`src/rtl/tb4004_pkg.sv`:
```
// Shared constants, state type and opcode decode for the TB4004 instruction sequencer.
package tb4004_pkg;

  localparam logic [2:0] A1 = 3'd0;
  localparam logic [2:0] A2 = 3'd1;
  localparam logic [2:0] A3 = 3'd2;
  localparam logic [2:0] M1 = 3'd3;
  localparam logic [2:0] M2 = 3'd4;
  localparam logic [2:0] X1 = 3'd5;
  localparam logic [2:0] X2 = 3'd6;
  localparam logic [2:0] X3 = 3'd7;

  localparam logic [3:0] NOP = 4'h0;
  localparam logic [3:0] JCN = 4'h1;
  localparam logic [3:0] H2  = 4'h2;
  localparam logic [3:0] H3  = 4'h3;
  localparam logic [3:0] JUN = 4'h4;
  localparam logic [3:0] JMS = 4'h5;
  localparam logic [3:0] INC = 4'h6;
  localparam logic [3:0] ISZ = 4'h7;
  localparam logic [3:0] ADD = 4'h8;
  localparam logic [3:0] SUB = 4'h9;
  localparam logic [3:0] LD  = 4'hA;
  localparam logic [3:0] XCH = 4'hB;
  localparam logic [3:0] BBL = 4'hC;
  localparam logic [3:0] LDM = 4'hD;
  localparam logic [3:0] E_  = 4'hE;
  localparam logic [3:0] F_  = 4'hF;

  typedef enum logic {
    WORD1 = 1'b0,
    WORD2 = 1'b1
  } seqState_t;

  // H2 with even OPA is FIM (two words); odd OPA is SRC (one word).
  function automatic logic isTwoByte(input logic [3:0] opr, input logic [3:0] opa);
    logic result;
    result = 1'b0;
    case (opr)
      JCN, JUN, JMS, ISZ: result = 1'b1;
      H2:                 result = ~opa[0];
      default:            result = 1'b0;
    endcase
    return result;
  endfunction

  // H3 with odd OPA is JIN, which jumps from the first word.
  function automatic logic isJin(input logic [3:0] opr, input logic [3:0] opa);
    return (opr == H3) && opa[0];
  endfunction

endpackage

```
`src/rtl/cycle_sequencer_phase_counter.sv`:
```
// Eight-phase wrap counter (A1..X3) with freeze input; sync is registered so it lines up with X3.
module phase_counter
  import tb4004_pkg::*;
#(
  parameter int CYCLE_W = 3
) (
  input  logic               clk,
  input  logic               rstN,
  input  logic               advance,
  output logic [CYCLE_W-1:0] cycle,
  output logic               sync,
  output logic               lastPhase
);

  logic [CYCLE_W-1:0] cycleReg;
  logic [CYCLE_W-1:0] cycleNext;
  logic               syncReg;

  assign cycleNext = cycleReg + CYCLE_W'(1);

  always_ff @(posedge clk or negedge rstN) begin
    if (!rstN) begin
      cycleReg <= '0;
      syncReg  <= 1'b0;
    end else if (advance) begin
      cycleReg <= cycleNext;
      syncReg  <= (cycleNext == CYCLE_W'(X3));
    end
  end

  assign cycle     = cycleReg;
  assign sync      = syncReg;
  assign lastPhase = (cycleReg == CYCLE_W'(X3));

endmodule

```
`src/rtl/cycle_sequencer.sv`:
```
// TB4004 instruction-cycle sequencer: phase/word FSM, OPR/OPA/immediate latches and PC strobes.
// Optional build macro SEQ_SINGLE_STEP_EN adds stepReq and halts after every instruction.
module cycle_sequencer
  import tb4004_pkg::*;
#(
  parameter int CYCLE_W = 3,
  parameter int IMM_W   = 8
) (
  input  logic               clk,
  input  logic               rstN,
  input  logic               holdN,
  input  logic [3:0]         romData,
  input  logic               ccIn,
  input  logic               iszNz,
`ifdef SEQ_SINGLE_STEP_EN
  input  logic               stepReq,
`endif
  output logic [CYCLE_W-1:0] cycle,
  output logic               sync,
  output logic [3:0]         opr,
  output logic [3:0]         opa,
  output logic [IMM_W-1:0]   imm,
  output logic               word2,
  output logic               pcInc,
  output logic               pcLoad,
  output logic               instrDone
);

  seqState_t          stateReg;
  logic [3:0]         oprReg;
  logic [3:0]         opaReg;
  logic [IMM_W-1:0]   immReg;
  logic               advance;
  logic               lastPhase;
  logic               endOfWord;
  logic               twoByte;
  logic               loadCond;
  logic               doneInt;

`ifdef SEQ_SINGLE_STEP_EN
  logic haltReg;

  // Halt wins over stepReq: a completed instruction always parks, even if stepReq is still high.
  always_ff @(posedge clk or negedge rstN) begin
    if (!rstN) begin
      haltReg <= 1'b1;
    end else if (doneInt) begin
      haltReg <= 1'b1;
    end else if (haltReg && stepReq) begin
      haltReg <= 1'b0;
    end
  end

  assign advance = holdN && !haltReg;
`else
  assign advance = holdN;
`endif

  phase_counter #(
    .CYCLE_W (CYCLE_W)
  ) uPhase (
    .clk       (clk),
    .rstN      (rstN),
    .advance   (advance),
    .cycle     (cycle),
    .sync      (sync),
    .lastPhase (lastPhase)
  );

  // Strobes are qualified by advance, so each fires only on the clock that leaves its phase.
  assign endOfWord = advance && lastPhase;
  assign twoByte   = isTwoByte(oprReg, opaReg);

  always_comb begin
    loadCond = 1'b0;
    if (stateReg == WORD2) begin
      case (oprReg)
        JUN, JMS: loadCond = 1'b1;
        JCN:      loadCond = ccIn;
        ISZ:      loadCond = iszNz;
        default:  loadCond = 1'b0;
      endcase
    end else begin
      loadCond = isJin(oprReg, opaReg);
    end
  end

  assign doneInt = endOfWord && ((stateReg == WORD2) || !twoByte);

  always_ff @(posedge clk or negedge rstN) begin
    if (!rstN) begin
      stateReg <= WORD1;
    end else if (endOfWord) begin
      stateReg <= ((stateReg == WORD1) && twoByte) ? WORD2 : WORD1;
    end
  end

  always_ff @(posedge clk or negedge rstN) begin
    if (!rstN) begin
      oprReg <= '0;
      opaReg <= '0;
      immReg <= '0;
    end else if (advance) begin
      if (cycle == CYCLE_W'(M1)) begin
        if (stateReg == WORD1) begin
          oprReg <= romData;
        end else begin
          immReg[IMM_W-1 -: 4] <= romData;
        end
      end else if (cycle == CYCLE_W'(M2)) begin
        if (stateReg == WORD1) begin
          opaReg <= romData;
        end else begin
          immReg[3:0] <= romData;
        end
      end
    end
  end

  assign opr       = oprReg;
  assign opa       = opaReg;
  assign imm       = immReg;
  assign word2     = (stateReg == WORD2);
  assign pcInc     = advance && (cycle == CYCLE_W'(A3));
  assign pcLoad    = endOfWord && loadCond;
  assign instrDone = doneInt;

endmodule

```
`config.mk`:
```
export PLATFORM = ihp-sg13g2
export DESIGN_NAME = cycle_sequencer
export DESIGN_NICKNAME = d
export VERILOG_FILES = /design/src/rtl/tb4004_pkg.sv /design/src/rtl/cycle_sequencer_phase_counter.sv /design/src/rtl/cycle_sequencer.sv
export SDC_FILE = /design/constraint.sdc
export NUM_CORES = 1
export LEC_CHECK = 0
export CAP_MARGIN = 20
export CORE_AREA = 18 18 81 84
export CTS_BUF_LIST = sg13g2_buf_4
export CTS_CLUSTER_SIZE = 6
export DETAILED_ROUTE_END_ITERATION = 6
export DIE_AREA = 0 0 99 102
export DONT_BUFFER_PORTS = 1
export PLACE_DENSITY_LB_ADDON = 0.2
export SLEW_MARGIN = 20
export SYNTH_ARGS = -nofsm -noshare
export SYNTH_HDL_FRONTEND = slang
export SYNTH_HIERARCHICAL = 1
export SYNTH_SLANG_ARGS = --single-unit
```
`constraint.sdc`:
```
create_clock -name clk -period 1.5 [get_ports clk]
set_clock_uncertainty 0.2 [all_clocks]
set_input_delay 0.15 -clock clk [delete_from_list [all_inputs] [get_ports clk]]
set_output_delay 0.15 -clock clk [all_outputs]
set_load 0.02 [all_outputs]
```
==> results of run 1 <==
## how the worst max path moves through the flow
| stage | slack, ns | depth (start not counted) | end |
|---|---|---|---|
| 5_1_grt | 0.01 | 4 | pcLoad |
| 3_5_place_dp | 0.26 | 3 | imm[7] |
| 4_1_cts | 0.09 | 4 | pcLoad |
| 6_report | 0.10 | 4 | pcLoad |
| 2_1_floorplan | 0.31 | 4 | pcLoad |
| 3_3_place_gp | 0.28 | 3 | imm[4] |
## cell usage after synthesis
cell / number / area (sq um)
dfrbpq_1: 21 / 1030
mux2_1: 17 / 308
a21oi_1: 4 / 36.3
nor2b_1: 4 / 36.3
and2_1: 3 / 27.2
inv_1: 3 / 16.3
nand2_1: 3 / 21.8
nand2b_1: 3 / 27.2
nand3b_1: 3 / 38.1
or2_1: 3 / 27.2
and4_1: 2 / 29.0
buf_8: 2 / 47.2
nor3_2: 2 / 32.7
o21ai_1: 2 / 18.1
xnor2_1: 2 / 29.0
a21o_1: 1 / 12.7
a221oi_1: 1 / 14.5
a22oi_1: 1 / 10.8
and3_1: 1 / 12.7
nand3_1: 1 / 9.07
nor2_1: 1 / 7.26
nor2b_2: 1 / 12.7
xor2_1: 1 / 14.5
## routing by layer
layer	wire, microns	track usage, %	vias to the layer above	part of all wire [%]
Metal4	0	0	0	0
Metal5	0	0	-	0
Metal1	-	-	344	-
Metal3	1650	8.51	0	51
Metal2	1600	10.3	294	49
## layout by cell type (no fill, tap or decap), types with 2 or more instances in the layout
| cell type | count |
|---|---|
| dfrbpq_1 | 21 |
| mux2_1 | 17 |
| buf_1 | 8 |
| inv_1 | 6 |
| dlygate4sd3_1 | 6 |
| buf_4 | 5 |
| nor2b_1 | 4 |
| a21oi_1 | 4 |
| or2_1 | 3 |
| nand2_1 | 3 |
| and2_1 | 3 |
| nand3b_1 | 3 |
| nand2b_1 | 3 |
| o21ai_1 | 2 |
| and4_1 | 2 |
| nor3_2 | 2 |
| xnor2_1 | 2 |
## sequential cells by signal, indices dropped and copies added (netlist names)
register      count
opa               4
uPhase/sync       1
opr               4
word2             1
imm               8
uPhase/cycle      3
## stage by stage
step / instance area, sq um / hold slack [ns] / util (%) / power (mW) / worst slack (ns)
3_5_place_dp: 1800 / 0.0291 / 44.9 / 1.90 / 0.259
5_1_grt: 2020 / 0.0591 / 50.3 / 2.27 / 0.0145
2_1_floorplan: 1820 / 0.0232 / - / 1.76 / 0.307
6_report: 2020 / 0.0553 / 50.3 / 2.15 / 0.103
3_3_place_gp: 1800 / 0.0281 / 44.9 / 1.88 / 0.283
4_1_cts: 1990 / 0.0454 / 49.5 / 2.18 / 0.0866
## area by class of cell
cell class                      count  area, sq um
Clock inverter                      3         16.3
Fill cell                         235         1990
Clock buffer                        5         72.6
Timing Repair Buffer               14          156
Multi-Input combinational cell     56          726
Inverter                            3         16.3
Sequential cell                    21         1030
## worst register-to-register path: stages, from the launching register on
cell and delay (ns):
dfrbpq_1 0.27, buf_1 0.17, and4_1 0.28, mux2_1 0.19
## cell families (layout without fill, tap and decap cells)
kind of cell,Yosys count,count (layout),share of synthesized area (%)
AND/OR/NAND/NOR,27,27,15.5
flip-flops,21,21,56.6
buffers and inverters,5,25,3.49
XOR/XNOR,3,3,2.40
multiplexers,17,17,17.0
AO/OA/AOI/OAI,9,9,5.09
## where the power goes
part,internal [mW],switching (mW)
Clock,0.129,0.126
Combinational,0.267,0.190
Sequential,1.13,0.311
Total,1.52,0.627
==> flow_summary.toml, run 1 <==
[global_route]
grt-ovfl-total = 0
grt.total_usage_pct = 4.68
antenna_found_initial = 0
grt_max_degree = 22
grt_pass1_vias = 661
grt_pass1_wl_microns = 4900

[layout]
area_delta_synth_final_pct = 10.9
antenna_cells = 0
num-nets-final = 110
drive_gt1_share_pct = 7.84
stdcell_count = 102

[placed_design]
dp_cells = 84
gp_congestion = 0.486
hpwl_microns = 2360
io_buffers = 0

[clock_network]
clockRootBuffer = "buf_4"
hold_buffers = 6
htreeDepth = 2
worstSkewPairLatency_ns = 0.19
clk_pin_slew_ns = 0.04
postCtsSetupBuffers = 0
cts-resized-gates = 0
cts_num_sinks = 21
cts_buffer_depth = 2
cts_buffers = 5
cts_tree = "built"

[setup_path]
critPathSlowestCell = "dfrbpq_1"
r2r_start = "uPhase/cycle[0]"
path_cells = "and3_1 > nand2_1 > or2_1 > a21oi_1"
crit_buf_inv = 0
max_stage_delay_ns = 0.27
critPathKind = "reg -> out"
rr_endpoint = "imm[6]"
critPathRequiredTime_ns = 1.15
cpLargestDelayFamily = "simple AND/OR/NAND/NOR gates"
startpoint_type = "flip-flop"
cp.arrival_ns = 1.05
rrSetupSlack_ns = 0.27
reg2regPathDepth = 3
crit_start = "uPhase/cycle[0]"
worst-path-max-fanout = 5
worstSetupEndpointType = "output pin"

[drt]
dr.pass1.iters = 2
wirelength_microns = 3250
drc = 0
ant_nets = 0
avgViaCountPerCell = 6.25
drtIter0Drc = 19
routedWlPerCell_microns = 31.8
num_vias = 638

[floorplan]
io_pins = 33
n_tap_cell = 0
initial_core_util_pct = 45.3
die-area_sq_mm = 0.0101
die_x_microns = 99
rows = 17
die_height_microns = 102
coreArea_sq_mm = 0.00401

[sta]
drv_fanout = 0
maxClockFrequency_mhz = 716
tightest_slew_ns = 0.239
fin_crit_sh_pct = 93.1
setup_viol = 0
tns_ns = 0
hold_viol = 0
fin_crit_ns = 1.40
drv_slew = 0
rsz0062_at_grt = "no"
slew_headroom_pct = 90.5

[yosys]
syn_nets = 91
syn_inst = 82
synth_cell_types = 23
avgSynthCellArea_sq_um = 22.2
yosysWarnings = 4
yosysSeqAreaShare_pct = 56.6
ys_ff_latch = 21
syn_area_sq_mm = 0.00182

[worst_hold_path]
hold_path_end = "opa[2]"
min_path_cells = 3
hold_class = "in -> reg"
min_from = "holdN"

[power]
power_density_mw_per_mm2 = 1070
leakage_nw = 134
ir_worst_vdd_uv = 4070

[run_status]
status = "complete, no violations"

[run]
cap_violations = 0
Power figures use the tool's default switching activity.
==> run 2: changes to the inputs <==
- BUFFER_PORTS_ARGS: not set -> -buffer_cell sg13g2_buf_2
- DONT_BUFFER_PORTS: 1 -> not set
- REMOVE_ABC_BUFFERS: not set -> 1
==> run 2 against run 1 <==
  * Sequential power fell by 10%
  * Clock power fell by 4%
  * Via count rose by 21%
  * Non-clock buffer count rose by 29
  * Cell count rose by 28%
  * Sequential share of layout area fell by 6.1 points
  * Fmax rose by 2.4%
  * Design area rose by 14%
  * Largest cell class unchanged
  * First-iteration DRC count rose to 3.1 times the previous value
==> flow_summary.toml, run 2 (synthesized netlist as in run 1, its figures left out) <==
[power]
power_density_mw_per_mm2 = 1020
sw_frac_of_total_pct = 28.8
p_switching_mw = 0.670
fin_total_pwr_mw = 2.32
power_frac_comb_pct = 33.9
ir_worst_vdd_uv = 7310
leakage_nw = 121
power.share.clock_pct = 10.5
power_frac_seq_pct = 55.5
internal-power_mw = 1.65

[sta]
fin_crit_sh_pct = 91.0
maxClockFrequency_mhz = 733
tightest_slew_ns = 0.253
hold_viol = 0
slew_headroom_pct = 89.9
rsz0062_at_grt = "no"
setup_viol = 0
tns_ns = 0
drv_fanout = 0
fin_crit_ns = 1.36
drv_slew = 0

[global_route]
grt_pass1_wl_microns = 5690
grt_pass1_vias = 820
grt_max_degree = 9
grt-ovfl-total = 0
antenna_found_initial = 0
grt.total_usage_pct = 5.41

[worst_hold_path]
min_path_cells = 2
min_from = "uPhase/sync"
hold_class = "reg -> reg"
hold_path_end = "uPhase/sync"

[clock_network]
cts_buffers = 5
worstSkewPairLatency_ns = 0.19
cts_buffer_depth = 2
clk_pin_slew_ns = 0.04
cts_num_sinks = 21
htreeDepth = 2
clockRootBuffer = "buf_4"
cts_tree = "built"

[layout]
stdcell_count = 131
seq_area_sq_mm = 0.00103
final_cell_mix = "buf_2 (32), dfrbpq_1 (21), mux2_1 (17)"
num-nets-final = 139
largest_register_ffs = 8
multiInputGateArea_sq_um = 729
postLayoutCoreUtil_pct = 57.1
area_delta_synth_final_pct = 25.8
fillers = 220
final_common_cell = "buf_2"
antenna_cells = 0
drive_gt1_share_pct = 31.3
fin_area_sq_mm = 0.00229

[drt]
dr_wl_metal4_microns = 15
routedWlPerCell_microns = 26.8
wirelength_microns = 3520
avgViaCountPerCell = 5.88
drt-metal2-wl_microns = 1920
dr.pass1.iters = 3
drtIter0Drc = 58
num_vias = 770
drc = 0
ant_nets = 0
metal3WireLength_microns = 1580

[setup_path]
worstSetupEndpointType = "flip-flop"
cp.arrival_ns = 1.23
critPathSlowestCell = "dlygate4sd3_1"
crit_buf_inv = 2
critPathKind = "in -> reg"
max_stage_delay_ns = 0.35
reg2regPathDepth = 3
cpLargestDelayFamily = "buffers and inverters"
rr_endpoint = "opa[3]"
critPathRequiredTime_ns = 1.37
worst-path-max-fanout = 8
rrSetupSlack_ns = 0.30
r2r_start = "uPhase/cycle[2]"
startpoint_type = "input pin"
path_cells = "dlygate4sd3_1 > buf_2 > nand3b_1 > nor3_2 > mux2_1"

[placed_design]
hpwl_microns = 2700
place_area_sq_mm = 0.00210
dp_cells = 117
gp_congestion = 0.496
io_buffers = 32

[floorplan]
coreArea_sq_mm = 0.00401
n_tap_cell = 0
die_x_microns = 99
die_height_microns = 102
initial_core_util_pct = 45.3
io_pins = 33
rows = 17
die-area_sq_mm = 0.0101

[run]
cap_violations = 0

[run_status]
status = "complete, no violations"
[run 2: metrics by stage]
| stage | hold slack [ns] | setup slack [ns] |
|---|---|---|
| final | 0.0946 | 0.135 |
| after global routing | 0.112 | 0.0599 |
| after CTS | 0.0982 | 0.104 |
| after detailed placement | 0.0849 | 0.319 |
| after global placement | 0.0822 | 0.314 |
| after floorplan | 0.0232 | 0.307 |
[run 2: worst max-delay path by stage]
stage                    start      to  slack [ns]  cells after the start
3_5_place_dp             holdN  imm[6]        0.32                      4
4_1_cts                  holdN  pcLoad        0.10                      6
6_report                 holdN  opa[3]        0.14                      5
2_1_floorplan  uPhase/cycle[1]  pcLoad        0.31                      4
3_3_place_gp             holdN  imm[7]        0.31                      4
5_1_grt                  holdN  pcLoad        0.06                      6
[run 2: cell type report]
class	instances	share of cell area, %
sequential	21	45.0
timing repair buffer	43	18.6
clock inverter	3	0.714
inverter	3	0.714
multi-input combinational	56	31.9
clock buffer	5	3.17
[run 2: power groups by stage]
stage / registers (mW) / logic (mW) / clock network [mW]
3_3_place_gp: 1.29 / 0.769 / 0
3_5_place_dp: 1.30 / 0.785 / 0
6_report: 1.29 / 0.789 / 0.245
2_1_floorplan: 1.42 / 0.329 / 0
5_1_grt: 1.32 / 0.863 / 0.280
4_1_cts: 1.29 / 0.798 / 0.253
[run 2: worst min-delay path, stage by stage (launching register included)]
cell	delay, ns
dfrbpq_1	0.18
nand2b_1	0.04
o21ai_1	0.04
[run 2: layer usage]
| metal | GRT usage (%) | part of all wire [%] | vias to the layer above |
|---|---|---|---|
| Metal1 | - | - | 400 |
| Metal2 | 13.8 | 55 | 364 |
| Metal3 | 8.40 | 45 | 6 |
| Metal4 | 0 | 0.43 | 0 |
| Metal5 | 0 | 0 | - |
[run 2: what timing repair did]
action,in CTS,in global routing
setup buffers,0,0
setup endpoints to repair,0,1
hold endpoints to repair,20,0
resized for setup,0,1
hold buffers,6,0
